File: config.mk
export PLATFORM = ihp-sg13g2
export DESIGN_NAME = cpu_bus_ctrl
export DESIGN_NICKNAME = d
export VERILOG_FILES = /design/src/rtl/cpu_bus_ctrl.sv
export SDC_FILE = /design/constraint.sdc
export NUM_CORES = 1
export LEC_CHECK = 0
export ABC_AREA = 1
export BUFFER_PORTS_ARGS = -buffer_cell sg13g2_buf_2
export CAP_MARGIN = 40
export CORE_MARGIN = 35
export CORE_UTILIZATION = 43
export DETAILED_ROUTE_END_ITERATION = 12
export PLACE_DENSITY_LB_ADDON = 0.3
export SLEW_MARGIN = 15
export SYNTH_ARGS = -nofsm -noshare
export SYNTH_HDL_FRONTEND = slang
export SYNTH_SLANG_ARGS = --single-unit
File: constraint.sdc
create_clock -name clk -period 1 [get_ports clk]
set_clock_uncertainty 0.05 [all_clocks]
set_input_delay 0.15 -clock clk [delete_from_list [all_inputs] [get_ports clk]]
set_output_delay 0.15 -clock clk [all_outputs]
set_load 0.05 [all_outputs]
File: src/rtl/cpu_bus_ctrl.sv
// cpu_bus_ctrl: single-outstanding core-to-memory bus sequencer (IDLE/BUSY/DONE).
// Optional bus timeout when CPU_BUS_TIMEOUT_EN is defined.
module cpu_bus_ctrl (
    input  logic        clk,
    input  logic        rst,
    input  logic        req,
    input  logic        we,
    input  logic [15:0] addr,
    input  logic [7:0]  wdata,
    output logic        mem_req,
    output logic        mem_we,
    output logic [15:0] mem_addr,
    output logic [7:0]  mem_wdata,
    input  logic        mem_ack,
    input  logic [7:0]  mem_rdata,
    output logic [7:0]  rdata,
    output logic        done,
    output logic        stall,
    output logic        err
);
    localparam logic [1:0] IDLE = 2'd0;
    localparam logic [1:0] BUSY = 2'd1;
    localparam logic [1:0] DONE = 2'd2;

    logic [1:0] state;
    logic       accept;
    logic       timeout;

    assign accept  = (state == IDLE) && req;
    assign mem_req = (state == BUSY);
    assign done    = (state == DONE);
    assign stall   = (state == BUSY) || accept;

`ifdef CPU_BUS_TIMEOUT_EN
    logic [3:0] cnt;
    // ack in the same cycle as the last count wins over the timeout
    assign timeout = (state == BUSY) && !mem_ack && (cnt == 4'hF);
    always_ff @(posedge clk or posedge rst) begin
        if (rst) begin
            cnt <= 4'h0;
            err <= 1'b0;
        end else begin
            cnt <= accept ? 4'h0 : (state == BUSY && !mem_ack) ? cnt + 4'h1 : cnt;
            err <= accept ? 1'b0 : timeout ? 1'b1 : err;
        end
    end
`else
    assign timeout = 1'b0;
    assign err     = 1'b0;
`endif

    always_ff @(posedge clk or posedge rst) begin
        if (rst) begin
            state     <= IDLE;
            mem_we    <= 1'b0;
            mem_addr  <= 16'h0000;
            mem_wdata <= 8'h00;
            rdata     <= 8'h00;
        end else begin
            case (state)
                IDLE: if (req) begin
                    mem_addr  <= addr;
                    mem_we    <= we;
                    mem_wdata <= wdata;
                    state     <= BUSY;
                end
                BUSY: if (mem_ack) begin
                    state <= DONE;
                    if (!mem_we) rdata <= mem_rdata;
                end else if (timeout) begin
                    state <= DONE;
                    if (!mem_we) rdata <= 8'hFF;
                end
                default: state <= IDLE;
            endcase
        end
    end
endmodule

File: ihp-sg13g2_excerpts/config.mk
# From ihp-sg13g2/config.mk (excerpt)
# The design's config.mk overrides what is set with ?=.
export DONT_USE_CELLS += \
sg13g2_lgcp_1 \
sg13g2_sighold \
sg13g2_slgcp_1 \
sg13g2_dfrbp_2
export IO_PLACER_V ?= Metal2
export IO_PLACER_H ?= Metal3
export MIN_ROUTING_LAYER    ?= Metal2
export MAX_ROUTING_LAYER    ?= Metal5
File: ihp-sg13g2_excerpts/tech.lef
# From ihp-sg13g2/lef/sg13g2_tech.lef (excerpt)
LAYER Metal2
  TYPE ROUTING ;
  DIRECTION VERTICAL ;
  PITCH 0.48 ;
  WIDTH 0.20 ;
END Metal2
LAYER Metal3
  TYPE ROUTING ;
  DIRECTION HORIZONTAL ;
  PITCH 0.42 ;
  WIDTH 0.20 ;
END Metal3
LAYER Metal4
  TYPE ROUTING ;
  DIRECTION VERTICAL ;
  PITCH 0.48 ;
  WIDTH 0.20 ;
END Metal4
LAYER Metal5
  TYPE ROUTING ;
  DIRECTION HORIZONTAL ;
  PITCH 0.42 ;
  WIDTH 0.20 ;
END Metal5
# From ihp-sg13g2/lef/sg13g2_stdcell.lef (excerpt)
SITE CoreSite
  CLASS CORE ;
  SIZE 0.48 BY 3.78 ;
END CoreSite
File: ihp-sg13g2_excerpts/setRC.tcl
# From ihp-sg13g2/setRC.tcl (excerpt)
# kohm/um and pF/um, for estimates until the routed wires are extracted.
set_layer_rc -layer Metal2 -resistance 2.53519E-03 -capacitance 1.69121E-04
set_layer_rc -layer Metal3 -resistance 1.54329E-03 -capacitance 1.82832E-04
set_layer_rc -layer Metal4 -resistance 6.31424E-04 -capacitance 1.66454E-04
set_layer_rc -layer Metal5 -resistance 6.84051E-04 -capacitance 8.57431E-05
set_wire_rc -signal -resistance 2.07259E-03 -capacitance 1.73072E-04
set_wire_rc -clock -resistance 2.48603E-03 -capacitance 1.44812E-04
File: ihp-sg13g2_excerpts/cells.lib
/* Parts of the Liberty data used for synthesis and timing (excerpt, values as in the source). It
   holds, for a selection of cell families, the type with the most total area after synthesis (run
   1). Some cells of the worst setup path after synthesis (run 1) are included. Delay tables are
   given for some arcs of that path, cut to the rows and columns near its slews and loads.
   Everything else is left out. */
/* ihp-sg13g2/lib/sg13g2_stdcell_typ_1p20V_25C.lib */
library (sg13g2_stdcell_typ_1p20V_25C) {
  delay_model : table_lookup;
  capacitive_load_unit (1,pf);
  leakage_power_unit : "1pW";
  time_unit : "1ns";
  voltage_unit : "1V";
  nom_temperature : 25;
  nom_voltage : 1.2;
  operating_conditions (sg13g2_stdcell_typ_1p20V_25C) {
    process : 1;
    temperature : 25;
    voltage : 1.2;
  }
  lu_table_template (TIMING_DELAY_7x7ds1) {
    variable_1 : input_net_transition;
    variable_2 : total_output_net_capacitance;
  }
  cell (sg13g2_buf_2) {
    area : 9.072;
    pin (X) {
      direction : "output";
      function : "A";
      max_capacitance : 0.6;
      timing () {
        related_pin : "A";
        timing_sense : positive_unate;
        timing_type : combinational;
        cell_rise (TIMING_DELAY_7x7ds1) {
          index_1 ("0.0186, 0.0966");
          index_2 ("0.001, 0.0468, 0.078");
          values ( \
            "0.0560683, 0.126202, 0.169967", \
            "0.0935084, 0.164723, 0.20844" \
          );
        }
      }
    }
    pin (A) {
      direction : "input";
      capacitance : 0.00261926;
    }
  }
  cell (sg13g2_buf_8) {
    area : 23.5872;
    cell_leakage_power : 692.69;
    pin (X) {
      direction : "output";
      function : "A";
      max_capacitance : 2.4;
    }
    pin (A) {
      direction : "input";
      capacitance : 0.00856578;
    }
  }
  cell (sg13g2_dfrbpq_1) {
    area : 48.9888;
    cell_leakage_power : 510.516;
    pin (Q) {
      direction : "output";
      function : "IQ";
      max_capacitance : 0.3;
      timing () {
        related_pin : "CLK";
        timing_sense : non_unate;
        timing_type : rising_edge;
        cell_rise (TIMING_DELAY_7x7ds1) {
          index_1 ("0.0186, 0.0966");
          index_2 ("0.001, 0.0234");
          values ( \
            "0.156312, 0.221556", \
            "0.193883, 0.259702" \
          );
        }
      }
    }
    pin (CLK) {
      direction : "input";
      capacitance : 0.00276968;
    }
    pin (D) {
      direction : "input";
      capacitance : 0.00141962;
    }
    pin (RESET_B) {
      direction : "input";
      capacitance : 0.00508666;
    }
    ff (IQ,IQN) {
      clear : "RESET_B'";
      clocked_on : "CLK";
      next_state : "D";
    }
  }
  cell (sg13g2_inv_1) {
    area : 5.4432;
    pin (Y) {
      direction : "output";
      function : "!(A)";
      max_capacitance : 0.3;
      timing () {
        related_pin : "A";
        timing_sense : negative_unate;
        timing_type : combinational;
        cell_fall (TIMING_DELAY_7x7ds1) {
          index_1 ("0.0186, 0.0966, 0.174");
          index_2 ("0.001, 0.0234");
          values ( \
            "0.0198838, 0.0721482", \
            "0.0396842, 0.11785", \
            "0.0504068, 0.151895" \
          );
        }
      }
    }
    pin (A) {
      direction : "input";
      capacitance : 0.00286745;
    }
  }
  cell (sg13g2_nand2_1) {
    area : 7.2576;
    pin (Y) {
      direction : "output";
      function : "!(A*B)";
      max_capacitance : 0.3;
      timing () {
        related_pin : "B";
        timing_sense : negative_unate;
        timing_type : combinational;
        cell_rise (TIMING_DELAY_7x7ds1) {
          index_1 ("0.0186, 0.0966");
          index_2 ("0.0234, 0.039, 0.0648");
          values ( \
            "0.090237, 0.133536, 0.204924", \
            "0.133473, 0.178013, 0.249646" \
          );
        }
      }
    }
    pin (A) {
      direction : "input";
      capacitance : 0.00288593;
    }
    pin (B) {
      direction : "input";
      capacitance : 0.00297812;
    }
  }
  cell (sg13g2_nand2_2) {
    area : 10.8864;
    cell_leakage_power : 160.595;
    pin (Y) {
      direction : "output";
      function : "!(A*B)";
      max_capacitance : 0.6;
    }
    pin (A) {
      direction : "input";
      capacitance : 0.00559162;
    }
    pin (B) {
      direction : "input";
      capacitance : 0.00571313;
    }
  }
  cell (sg13g2_nor2_1) {
    area : 7.2576;
    pin (Y) {
      direction : "output";
      function : "!(A+B)";
      max_capacitance : 0.3;
      timing () {
        related_pin : "B";
        timing_sense : negative_unate;
        timing_type : combinational;
        cell_rise (TIMING_DELAY_7x7ds1) {
          index_1 ("0.0186, 0.0966, 0.174");
          index_2 ("0.001, 0.0234");
          values ( \
            "0.0354437, 0.167884", \
            "0.0583183, 0.203188", \
            "0.0706742, 0.236449" \
          );
        }
      }
    }
    pin (A) {
      direction : "input";
      capacitance : 0.00304068;
    }
    pin (B) {
      direction : "input";
      capacitance : 0.00291906;
    }
  }
}
# --- Cells and area after synthesis (run 1), for the excerpt's cell types ---
synth_cell_usage:
  columns: ["cell_type", "n", "area_um2"]
  rows:
  - ["dfrbpq_1", 35, 1714.6]
  - ["nand2_2", 41, 446.3]
  - ["nand2_1", 52, 377.4]
  - ["buf_8", 2, 47.2]
  - ["inv_1", 5, 27.2]
  - ["nor2_1", 3, 21.8]
  - ["buf_2", 2, 18.1]
  - ["types not in the excerpt (8)", 17, 168.7]
  - ["all cells", 157, 2821.4]

# --- Cell delays on the worst setup path before layout (run 1) ---
# No wires, ideal clock.
synth_launch:
  path_kind: "register to output"
  launch_clock_arrival_ns: 0.0000
synth_path_arcs:
  columns: ["cell_type", "pins", "edge_in_out", "input_slew_ns", "fanout", "load_pF", "arc_delay_ns"]
  rows:
  - ["dfrbpq_1", "CLK to Q", "rise to rise", 0.0000, 3, 0.0116, 0.1782]
  - ["inv_1", "A to Y", "rise to fall", 0.0579, 2, 0.0057, 0.0436]
  - ["nor2_1", "B to Y", "fall to rise", 0.0312, 2, 0.0084, 0.0833]
  - ["buf_2", "A to X", "rise to rise", 0.0884, 10, 0.0762, 0.2020]
  - ["inv_1", "A to Y", "rise to fall", 0.1637, 3, 0.0089, 0.0835]
  - ["nand2_1", "B to Y", "fall to rise", 0.0596, 1, 0.0500, 0.1874]
synth_path_end:
  t_arrival_ns: 0.7779
  required_ns: 0.8000
  path_slack_ns: 0.0221

==> results.txt, run 1 <==
----------------------------------------------------
[Pwr]
  Leak Pwr ... 166 nW
  Final Power ... 5.81 mW
  Power density cells ... 1510 nW/um2
  IR drop worst, VDD ... 0.0203 V

[STA]
  Final-layout setup total negative slack ... 0 ns
  Achievable clock frequency ... 1040 MHz
  Final Setup Violations ... 0
  Worst relative slew slack ... 90.8%
  Number of hold violations in the final report ... 0
  Least setup slack across all paths after layout ... 0.0406 ns
  Worst Hold Slack ... 0.0401 ns
  Slew @ Worst Pin ... 0.231 ns
  Final-report max-slew violation count ... 0
  Part of the cycle the worst path needs ... 95.9%
  Pins over their fanout limit ... 0
  RSZ-0062 raised after global routing ... yes
  Min cycle time layout ... 0.959 ns

[Final layout]
  Finished layout cell area ... 3850 um2
  Post-synthesis to final-layout area growth ... 36.5%
  Share of layout cells above drive strength 1 ... 56.6%
  Leading cell type in the layout, fill and taps excluded ... sg13g2_buf_2
  Number of antenna repair diodes ... 0
  Number of nets at the end of the flow ... 290
  Footprint of the flip-flops and latches ... 1720 um2
  Cell Count, Final, Fillers Out ... 256
  Most frequent cells in the layout ... 74 x sg13g2_buf_2, 50 x sg13g2_nand2_1, 43 x sg13g2_nand2_2
  Filler cell count ... 332
  Area used by multi-input combinational logic ... 974 um2
  Post-layout utilization of the core ... 63.2%

[Clock network]
  Cts bufs inserted ... 9
  CTS tree ... done
  CTS HTree Levels ... 3
  Root buffer cell ... sg13g2_buf_4
  Clock transition at the registers of the reported paths ... 0.04 ns
  Worst-case clock buffer depth ... 2
  Cts-stage hold buffer count ... 0
  Count of clock tree sinks ... 35
  Source-to-sink clock delay at the later pin of the worst-skew pair ... 0.21 ns

[Route]
  Metal4 wire len ... 13 um
  DRC violation count after routing ... 0
  Avg Vias per Cell ... 4.81
  DR iter-0 viols ... 52
  Total wire length after detailed routing ... 6.98 mm
  Post-route Metal2 wirelength ... 3.92 mm
  Total length of routed Metal3 wires ... 3.05 mm
  Via count ... 1,232
  Antenna violation net count after detailed routing ... 0
  Number of optimization iterations in the first detailed-route pass ... 3
  Mean routed wirelength per cell ... 27.3 um

[Synthesis]
  Yosys reg bits ... 35
  Yosys warns ... 1
  Fraction of the yosys area taken by sequential cells ... 60.8%
  Distinct cell type count after synthesis ... 15
  Synthesized area ... 2820 um2
  Post-Synthesis Net Count ... 194
  Number of instances in the synthesized netlist ... 157
  Synthesized area per cell ... 18.0 um2

[Place]
  IO buf count ... 72
  Routability congestion estimate ... 0.548
  Placed Instances ... 240
  Placement-stage cell area ... 3570 um2
  Post-detailed-placement half-perimeter wirelength ... 5.93 mm
  Post-Place Setup Slack ... 0.0753 ns

[Floorplanning]
  Die area ... 22,800 um2
  Placeable core region ... 6100 um2
  Effective utilization at floorplan ... 46.3%
  Std-Cell Rows ... 20
  Top-level port count ... 74
  Chip Width ... 151 um
  Height of the die ... 151 um
  Number of tap cells added at floorplan ... 0

[Worst setup path]
  Data arrival, critical path ... 1.01 ns
  Origin of the worst setup path ... state[0]
  Worst reg2reg path depth ... 7
  Reg-to-reg slack, setup ... 0.04 ns
  CP Launch Type ... flip-flop
  Worst Setup End Kind ... flip-flop
  CP required ... 1.05 ns
  Worst reg2reg path endpoint ... rdata[7]
  Critical Setup Path Class ... reg -> reg
  Highest fanout seen on the critical path ... 8
  Worst r2r src ... state[0]

[Min path]
  Class of the worst hold path ... in -> reg
  Hold Path Depth ... 2
  Hold Crit Endpoint ... state[0]
  Hold wc startpoint ... mem_ack

[Global route]
  Total congestion overflow ... 0
  Global-route wire length before repair ... 9.81 mm
  Via count of the first global-routing pass ... 1,351
  Antenna violations before repair ... 0
  All-Layer GR Usage ... 4.17%
  Largest net degree at the start of global routing ... 9

[Flow run]
  Max-cap viol count ... 0

[Status]
  Outcome ... finished clean

----------------------------------------------------
-- logic make-up (layout without fill, tap and decap cells) --
group | after synthesis | count (layout) | synth area share, %
buffers and inverters | 13 | 112 | 4.82
DFF | 35 | 35 | 60.8
and+or+nand+nor | 107 | 107 | 33.8
AOI/OAI and AO/OA | 1 | 1 | 0.322
other | 1 | 1 | 0.257
-- sequential cells by signal (all words and copies together) (netlist names) --
| register | flops |
|---|---|
| mem_addr | 16 |
| mem_wdata | 8 |
| mem_we | 1 |
| rdata | 8 |
| state | 2 |
-- layer usage --
layer | part of all wire [%] | vias to the layer above | track usage, %
Metal4 | 0.19 | 0 | 0
Metal3 | 44 | 4 | 6.81
Metal1 | - | 702 | -
Metal5 | 0 | - | 0
Metal2 | 56 | 526 | 10.2
-- worst max-delay path by stage --
stage	end	slack, ns	depth (start not counted)
4_1_cts	stall	0.009	5
5_1_grt	stall	-0.03	4
6_report	rdata[7]	0.04	7
3_3_place_gp	rdata[1]	0.12	6
3_5_place_dp	rdata[7]	0.08	6
2_1_floorplan	stall	0.02	5
-- worst max-delay path, stage by stage, from the launching register on --
cell,delay [ns]
sg13g2_dfrbpq_2,0.20
sg13g2_inv_1,0.05
sg13g2_nor2_2,0.09
sg13g2_buf_2,0.11
sg13g2_buf_2,0.11
sg13g2_nand2_2,0.12
sg13g2_nand2_1,0.06
sg13g2_nand2_1,0.06
-- cell usage after synthesis (all sizes together) --
| cell | number | area, um2 |
|---|---|---|
| nand3 | 9 | 81.6 |
| nor2 | 4 | 32.7 |
| nand2 | 93 | 824 |
| buf | 7 | 102 |
| nor3 | 1 | 16.3 |
| inv | 6 | 34.5 |
| tielo | 1 | 7.26 |
| dfrbpq | 35 | 1710 |
| o21ai | 1 | 9.07 |
-- repair_timing --
action                     CTS  global route
gates cloned                 0             0
setup buffers                2             0
pin swaps                    1             2
setup endpoints to repair    2            25
resized for setup            6            16
-- report_power, final --
part | total (mW) | internal, mW | switching, mW
Sequential | 2.86 | 2.67 | 0.191
Combinational | 2.28 | 0.719 | 1.56
Clock | 0.659 | 0.344 | 0.315
-- layout make-up --
class                   instances  area share, %
repair buffers                 92           24.8
tie cells                       1          0.189
clock inverters                 5          0.707
multi-input cells             108           25.3
clock buffers                   9           3.39
flip-flops and latches         35           44.6
inverters                       6          0.990
(Power assumes the default switching activity.)
==> run 2: changes to the inputs <==
- BUFFER_PORTS_ARGS: -buffer_cell sg13g2_buf_2 -> -buffer_cell sg13g2_buf_4
==> results.txt, run 2 (synthesis gave the netlist of run 1 again) <==
----------------------------------------------------
[Status]
  Outcome ... finished clean

[Clock network]
  CTS tree ... done
  Cts bufs inserted ... 9
  Source-to-sink clock delay at the later pin of the worst-skew pair ... 0.22 ns
  Count of clock tree sinks ... 35
  Clock transition at the registers of the reported paths ... 0.04 ns
  Worst-case clock buffer depth ... 2
  Root buffer cell ... sg13g2_buf_4
  CTS HTree Levels ... 3

[Final layout]
  Number of antenna repair diodes ... 0
  Share of layout cells above drive strength 1 ... 57.6%
  Post-layout utilization of the core ... 70.1%
  Register with the most flip-flops ... mem_addr
  Number of nets at the end of the flow ... 296
  Filler cell count ... 291
  Most frequent cells in the layout ... 81 x sg13g2_buf_4, 48 x sg13g2_nand2_2, 45 x sg13g2_nand2_1
  Max FFs per register ... 16
  Post-synthesis to final-layout area growth ... 51.5%
  Top flop regs ... mem_addr x16, mem_wdata x8, rdata x8
  Finished layout cell area ... 4270 um2
  Cell Count, Final, Fillers Out ... 262
  Leading cell type in the layout, fill and taps excluded ... sg13g2_buf_4

[Route]
  Post-route Metal2 wirelength ... 4.47 mm
  Via count ... 1,261
  DRC violation count after routing ... 0
  Antenna violation net count after detailed routing ... 0
  Avg Vias per Cell ... 4.81
  DR iter-0 viols ... 54
  Total length of routed Metal3 wires ... 3.06 mm
  Mean routed wirelength per cell ... 28.8 um
  Total wire length after detailed routing ... 7.56 mm
  Number of optimization iterations in the first detailed-route pass ... 4
  Metal4 wire len ... 32 um

[STA]
  Final-report max-slew violation count ... 0
  Final-layout setup total negative slack ... 0 ns
  Final Setup Violations ... 0
  Slew @ Worst Pin ... 0.238 ns
  Least setup slack across all paths after layout ... 0.0199 ns
  Achievable clock frequency ... 1020 MHz
  Number of hold violations in the final report ... 0
  RSZ-0062 raised after global routing ... yes
  Pins over their fanout limit ... 0
  Worst relative slew slack ... 90.5%
  Worst Hold Slack ... 0.0328 ns
  Min cycle time layout ... 0.980 ns
  Part of the cycle the worst path needs ... 98.0%

[Place]
  Routability congestion estimate ... 0.549
  IO buf count ... 72
  Placement-stage cell area ... 3920 um2
  Post-detailed-placement half-perimeter wirelength ... 6.01 mm
  Placed Instances ... 238
  Post-Place Setup Slack ... 0.0389 ns

[Global route]
  Via count of the first global-routing pass ... 1,404
  Global-route wire length before repair ... 10.5 mm
  Antenna violations before repair ... 0
  All-Layer GR Usage ... 4.47%
  Total congestion overflow ... 0
  Largest net degree at the start of global routing ... 9

[Floorplanning]
  Effective utilization at floorplan ... 46.3%
  Top-level port count ... 74
  Height of the die ... 151 um
  Chip Width ... 151 um
  Number of tap cells added at floorplan ... 0
  Die area ... 22,800 um2
  Placeable core region ... 6100 um2
  Std-Cell Rows ... 20

[Worst setup path]
  Worst Setup End Kind ... output pin
  Cells along the critical path ... inv_2 -> buf_1 -> nor2_1 -> buf_4
  Highest fanout seen on the critical path ... 3
  Data arrival, critical path ... 0.78 ns
  CP Launch Type ... flip-flop
  Critical Setup Path Class ... reg -> out
  Worst-path cell with the longest stage delay ... sg13g2_dfrbpq_2
  CP required ... 0.80 ns
  Crit-path max cell delay ... 0.21 ns

[Flow run]
  Max-cap viol count ... 0

[Pwr]
  Power density cells ... 1440 nW/um2
  Leak Pwr ... 152 nW
  IR drop worst, VDD ... 0.0132 V
  Final Power ... 6.17 mW

[Min path]
  Class of the worst hold path ... in -> reg

----------------------------------------------------
## run 2: cell count changes in the layout (fill, tap and decap cells not counted)
cell	delta
sg13g2_buf_1	+7
sg13g2_buf_2	-69
sg13g2_buf_4	+69
sg13g2_buf_8	-1
sg13g2_inv_1	-2
sg13g2_inv_2	+2
sg13g2_nand2_1	-5
sg13g2_nand2_2	+5
## run 2: where the power goes
part	internal [mW]	switching, mW
sequential	2.67	0.219
combinational	0.997	1.60
clock	0.344	0.337
total	4.01	2.16
## run 2: final cells by class
class                      instances  area (um2)  area share (%)
timing repair buffer              98        1360            31.7
inverter                           6        41.7           0.976
clock buffer                       9         131            3.06
multi-input combinational        108         992            23.2
clock inverter                     5        27.2           0.637
tie                                1        7.26           0.170
sequential                        35        1720            40.2
## run 2: critical path, delay by kind of cell, from the launching register on
family | cells | cell delay [ns]
simple gates | 1 | 0.08
flops | 1 | 0.21
buf+inv | 3 | 0.26
## run 2: per-layer routing
| metal | vias to the layer above | global-route usage, % | part of all wire (%) |
|---|---|---|---|
| Metal5 | - | 0 | 0 |
| Metal2 | 542 | 11.8 | 59 |
| Metal1 | 713 | - | - |
| Metal3 | 6 | 6.62 | 40 |
| Metal4 | 0 | 0 | 0.42 |
## run 2: path summary, 6_finish.rpt
check | slack (ns) | depth (start not counted) | to | startpoint
worst max-delay path | 0.02 | 4 | done | state[1]
max in group asynchronous | 0.45 | 3 | rdata[2] | rst
worst min register to register | 0.24 | 2 | mem_addr[9] | mem_addr[9]
worst max register to register | 0.06 | 6 | mem_addr[8] | state[0]
worst min-delay path | 0.03 | 2 | state[0] | mem_ack
min in group asynchronous | 0.15 | 2 | mem_addr[12] | rst
## run 2: timing repair
item                                    4_1_cts  5_1_grt
hold buffers                                  0        0
setup buffers                                11        2
resized for setup                            14        9
endpoints found under the setup margin        2       29
pin swaps                                     2        3
==> run 3: changes to the inputs <==
- ABC_AREA: 1 -> not set
- CORE_UTILIZATION: 43 -> 42
==> results.txt, run 3 <==
----------------------------------------------------
[Final layout]
  Leading cell type in the layout, fill and taps excluded ... sg13g2_buf_4
  Max FFs per register ... 16
  Share of layout cells above drive strength 1 ... 54.7%
  Filler cell count ... 244
  Number of nets at the end of the flow ... 213
  Area used by multi-input combinational logic ... 699 um2
  Finished layout cell area ... 3790 um2
  Most frequent cells in the layout ... 83 x sg13g2_buf_4, 33 x sg13g2_mux2_1, 32 x sg13g2_dfrbpq_1
  Register with the most flip-flops ... mem_addr
  Footprint of the flip-flops and latches ... 1720 um2
  Number of antenna repair diodes ... 0
  Post-synthesis to final-layout area growth ... 51.2%
  Top flop regs ... mem_addr x16, mem_wdata x8, rdata x8
  Post-layout utilization of the core ... 68.7%

[Floorplanning]
  Placeable core region ... 5520 um2
  Std-Cell Rows ... 19
  Top-level port count ... 74
  Number of tap cells added at floorplan ... 0
  Height of the die ... 147 um
  Die area ... 21,700 um2
  Chip Width ... 147 um
  Effective utilization at floorplan ... 45.5%

[Worst setup path]
  CP required ... 1.05 ns
  CP Launch Type ... flip-flop
  Cells along the critical path ... nor3_2 -> buf_8 -> buf_1 -> mux2_1
  Buf/Inv on CP ... 2
  Worst Setup End Kind ... flip-flop
  Worst reg2reg path depth ... 4
  Reg-to-reg slack, setup ... 0.07 ns
  Worst-path cell with the longest stage delay ... sg13g2_dfrbpq_2
  Critical Setup Path Class ... reg -> reg
  Worst r2r src ... state[1]
  Highest fanout seen on the critical path ... 7
  Kind of cell adding the most delay to the critical path ... buffers and inverters
  Origin of the worst setup path ... state[1]
  Crit-path max cell delay ... 0.22 ns
  Worst reg2reg path endpoint ... mem_wdata[0]
  Data arrival, critical path ... 0.98 ns

[Route]
  DRC violation count after routing ... 0
  Antenna violation net count after detailed routing ... 0
  Mean routed wirelength per cell ... 37.0 um
  Via count ... 946
  Avg Vias per Cell ... 5.28
  DR iter-0 viols ... 35
  Total wire length after detailed routing ... 6.63 mm
  Number of optimization iterations in the first detailed-route pass ... 4

[Global route]
  Busiest grt layer ... Metal2
  Global-route wire length before repair ... 9.45 mm
  Metal2 Usage GRT ... 10.8%
  GRT Metal3 Usage ... 6.72%
  Total congestion overflow ... 0
  Largest net degree at the start of global routing ... 9
  All-Layer GR Usage ... 4.28%
  Antenna violations before repair ... 0
  Via count of the first global-routing pass ... 1,110
  Global-route track usage on Metal4 ... 0%

[STA]
  Final-report max-slew violation count ... 0
  Final Setup Violations ... 0
  Final-layout setup total negative slack ... 0 ns
  Min cycle time layout ... 0.927 ns
  Achievable clock frequency ... 1080 MHz
  Part of the cycle the worst path needs ... 92.7%
  Slew @ Worst Pin ... 0.173 ns
  RSZ-0062 raised after global routing ... no
  Pins over their fanout limit ... 0
  Least setup slack across all paths after layout ... 0.0727 ns
  Number of hold violations in the final report ... 0
  Worst relative slew slack ... 93.1%

[Min path]
  Hold Crit Endpoint ... state[1]
  Class of the worst hold path ... in -> reg
  Hold wc startpoint ... mem_ack
  Hold Path Depth ... 3

[Synthesis]
  Synthesized area ... 2510 um2
  Number of instances in the synthesized netlist ... 84
  Yosys warns ... 1
  Synthesized area per cell ... 29.9 um2
  Top-count cell post-synth ... sg13g2_dfrbpq_1
  List of most frequent post-synthesis cells ... 35 x sg13g2_dfrbpq_1, 33 x sg13g2_mux2_1
  Dominant cells by area after synthesis ... sg13g2_dfrbpq_1 68%, sg13g2_mux2_1 24%, sg13g2_buf_8 1.9%
  Post-Synthesis Net Count ... 121
  Yosys reg bits ... 35
  Fraction of the yosys area taken by sequential cells ... 68.4%
  Distinct cell type count after synthesis ... 14
  Share of the synthesized area in the top cell type ... 68.4%
  Top cell type by total area after synthesis ... sg13g2_dfrbpq_1
  Leading register cell type out of synthesis ... sg13g2_dfrbpq_1

[Pwr]
  Final Power ... 5.16 mW
  Power density cells ... 1360 nW/um2
  IR drop worst, VDD ... 0.00790 V
  Leak Pwr ... 145 nW

[Clock network]
  Cts bufs inserted ... 9
  Cts-stage hold buffer count ... 0
  Count of clock tree sinks ... 35
  Root buffer cell ... sg13g2_buf_4
  CTS HTree Levels ... 3
  Clock transition at the registers of the reported paths ... 0.04 ns
  Post-CTS setup buffer count ... 0
  CTS tree ... done
  Worst-case clock buffer depth ... 2
  Source-to-sink clock delay at the later pin of the worst-skew pair ... 0.22 ns

[Place]
  Post-detailed-placement half-perimeter wirelength ... 5.74 mm
  Post-Place Setup Slack ... 0.0298 ns
  IO buf count ... 72
  Routability congestion estimate ... 0.557
  Placement-stage cell area ... 3640 um2

[Status]
  Outcome ... finished clean

[Flow run]
  Max-cap viol count ... 0

----------------------------------------------------
[run 3: worst max path at each step]
stage | end | depth (start not counted)
6_report | mem_wdata[0] | 4
5_1_grt | done | 2
4_1_cts | done | 2
3_5_place_dp | mem_wdata[0] | 6
3_3_place_gp | mem_wdata[6] | 6
2_1_floorplan | rdata[0] | 2
[run 3: cell families (layout without fill, tap and decap cells)]
group	after synthesis	count (layout)	share of synthesized area (%)
flip-flops	35	35	68.4
multiplexers	34	34	24.7
buffers and inverters	7	102	3.47
AND/OR/NAND/NOR	6	6	2.82
other	1	1	0.289
AO/OA/AOI/OAI	1	1	0.362
[run 3: timing repair]
item	4_1_cts	5_1_grt
endpoints found under the setup margin	1	2
pin swaps	0	0
resized for setup	0	1
[run 3: report_power, final]
part | internal (mW) | total (mW) | switching [mW]
combinational | 0.782 | 1.84 | 1.06
clock | 0.344 | 0.665 | 0.321
sequential | 2.48 | 2.65 | 0.173
[run 3: layer usage]
layer,vias to the layer above,wire [um]
Metal1,509,-
Metal5,-,0
Metal2,437,3740
Metal3,0,2880
Metal4,0,0
[run 3: stage by stage]
| step | std cells | hold slack (ns) |
|---|---|---|
| 4_1_cts | 179 | 0.0264 |
| 3_3_place_gp | 166 | 0.253 |
| 6_report | 179 | 0.0344 |
| 3_5_place_dp | 166 | 0.259 |
| 2_1_floorplan | 84 | 0.178 |
| 5_1_grt | 179 | 0.0160 |
[run 3: final cells by class]
cell class | count | share of cell area, %
clock inverter | 5 | 0.718
tie | 1 | 0.191
multi-input combinational | 41 | 18.4
timing repair buffer | 84 | 30.9
sequential | 35 | 45.4
clock buffer | 9 | 3.45
inverter | 4 | 0.910
[run 3: tightest hold or removal path: cells and delay by family]
family                 cells  cell delay, ns
and+or+nand+nor            1            0.03
buffers and inverters      2            0.09
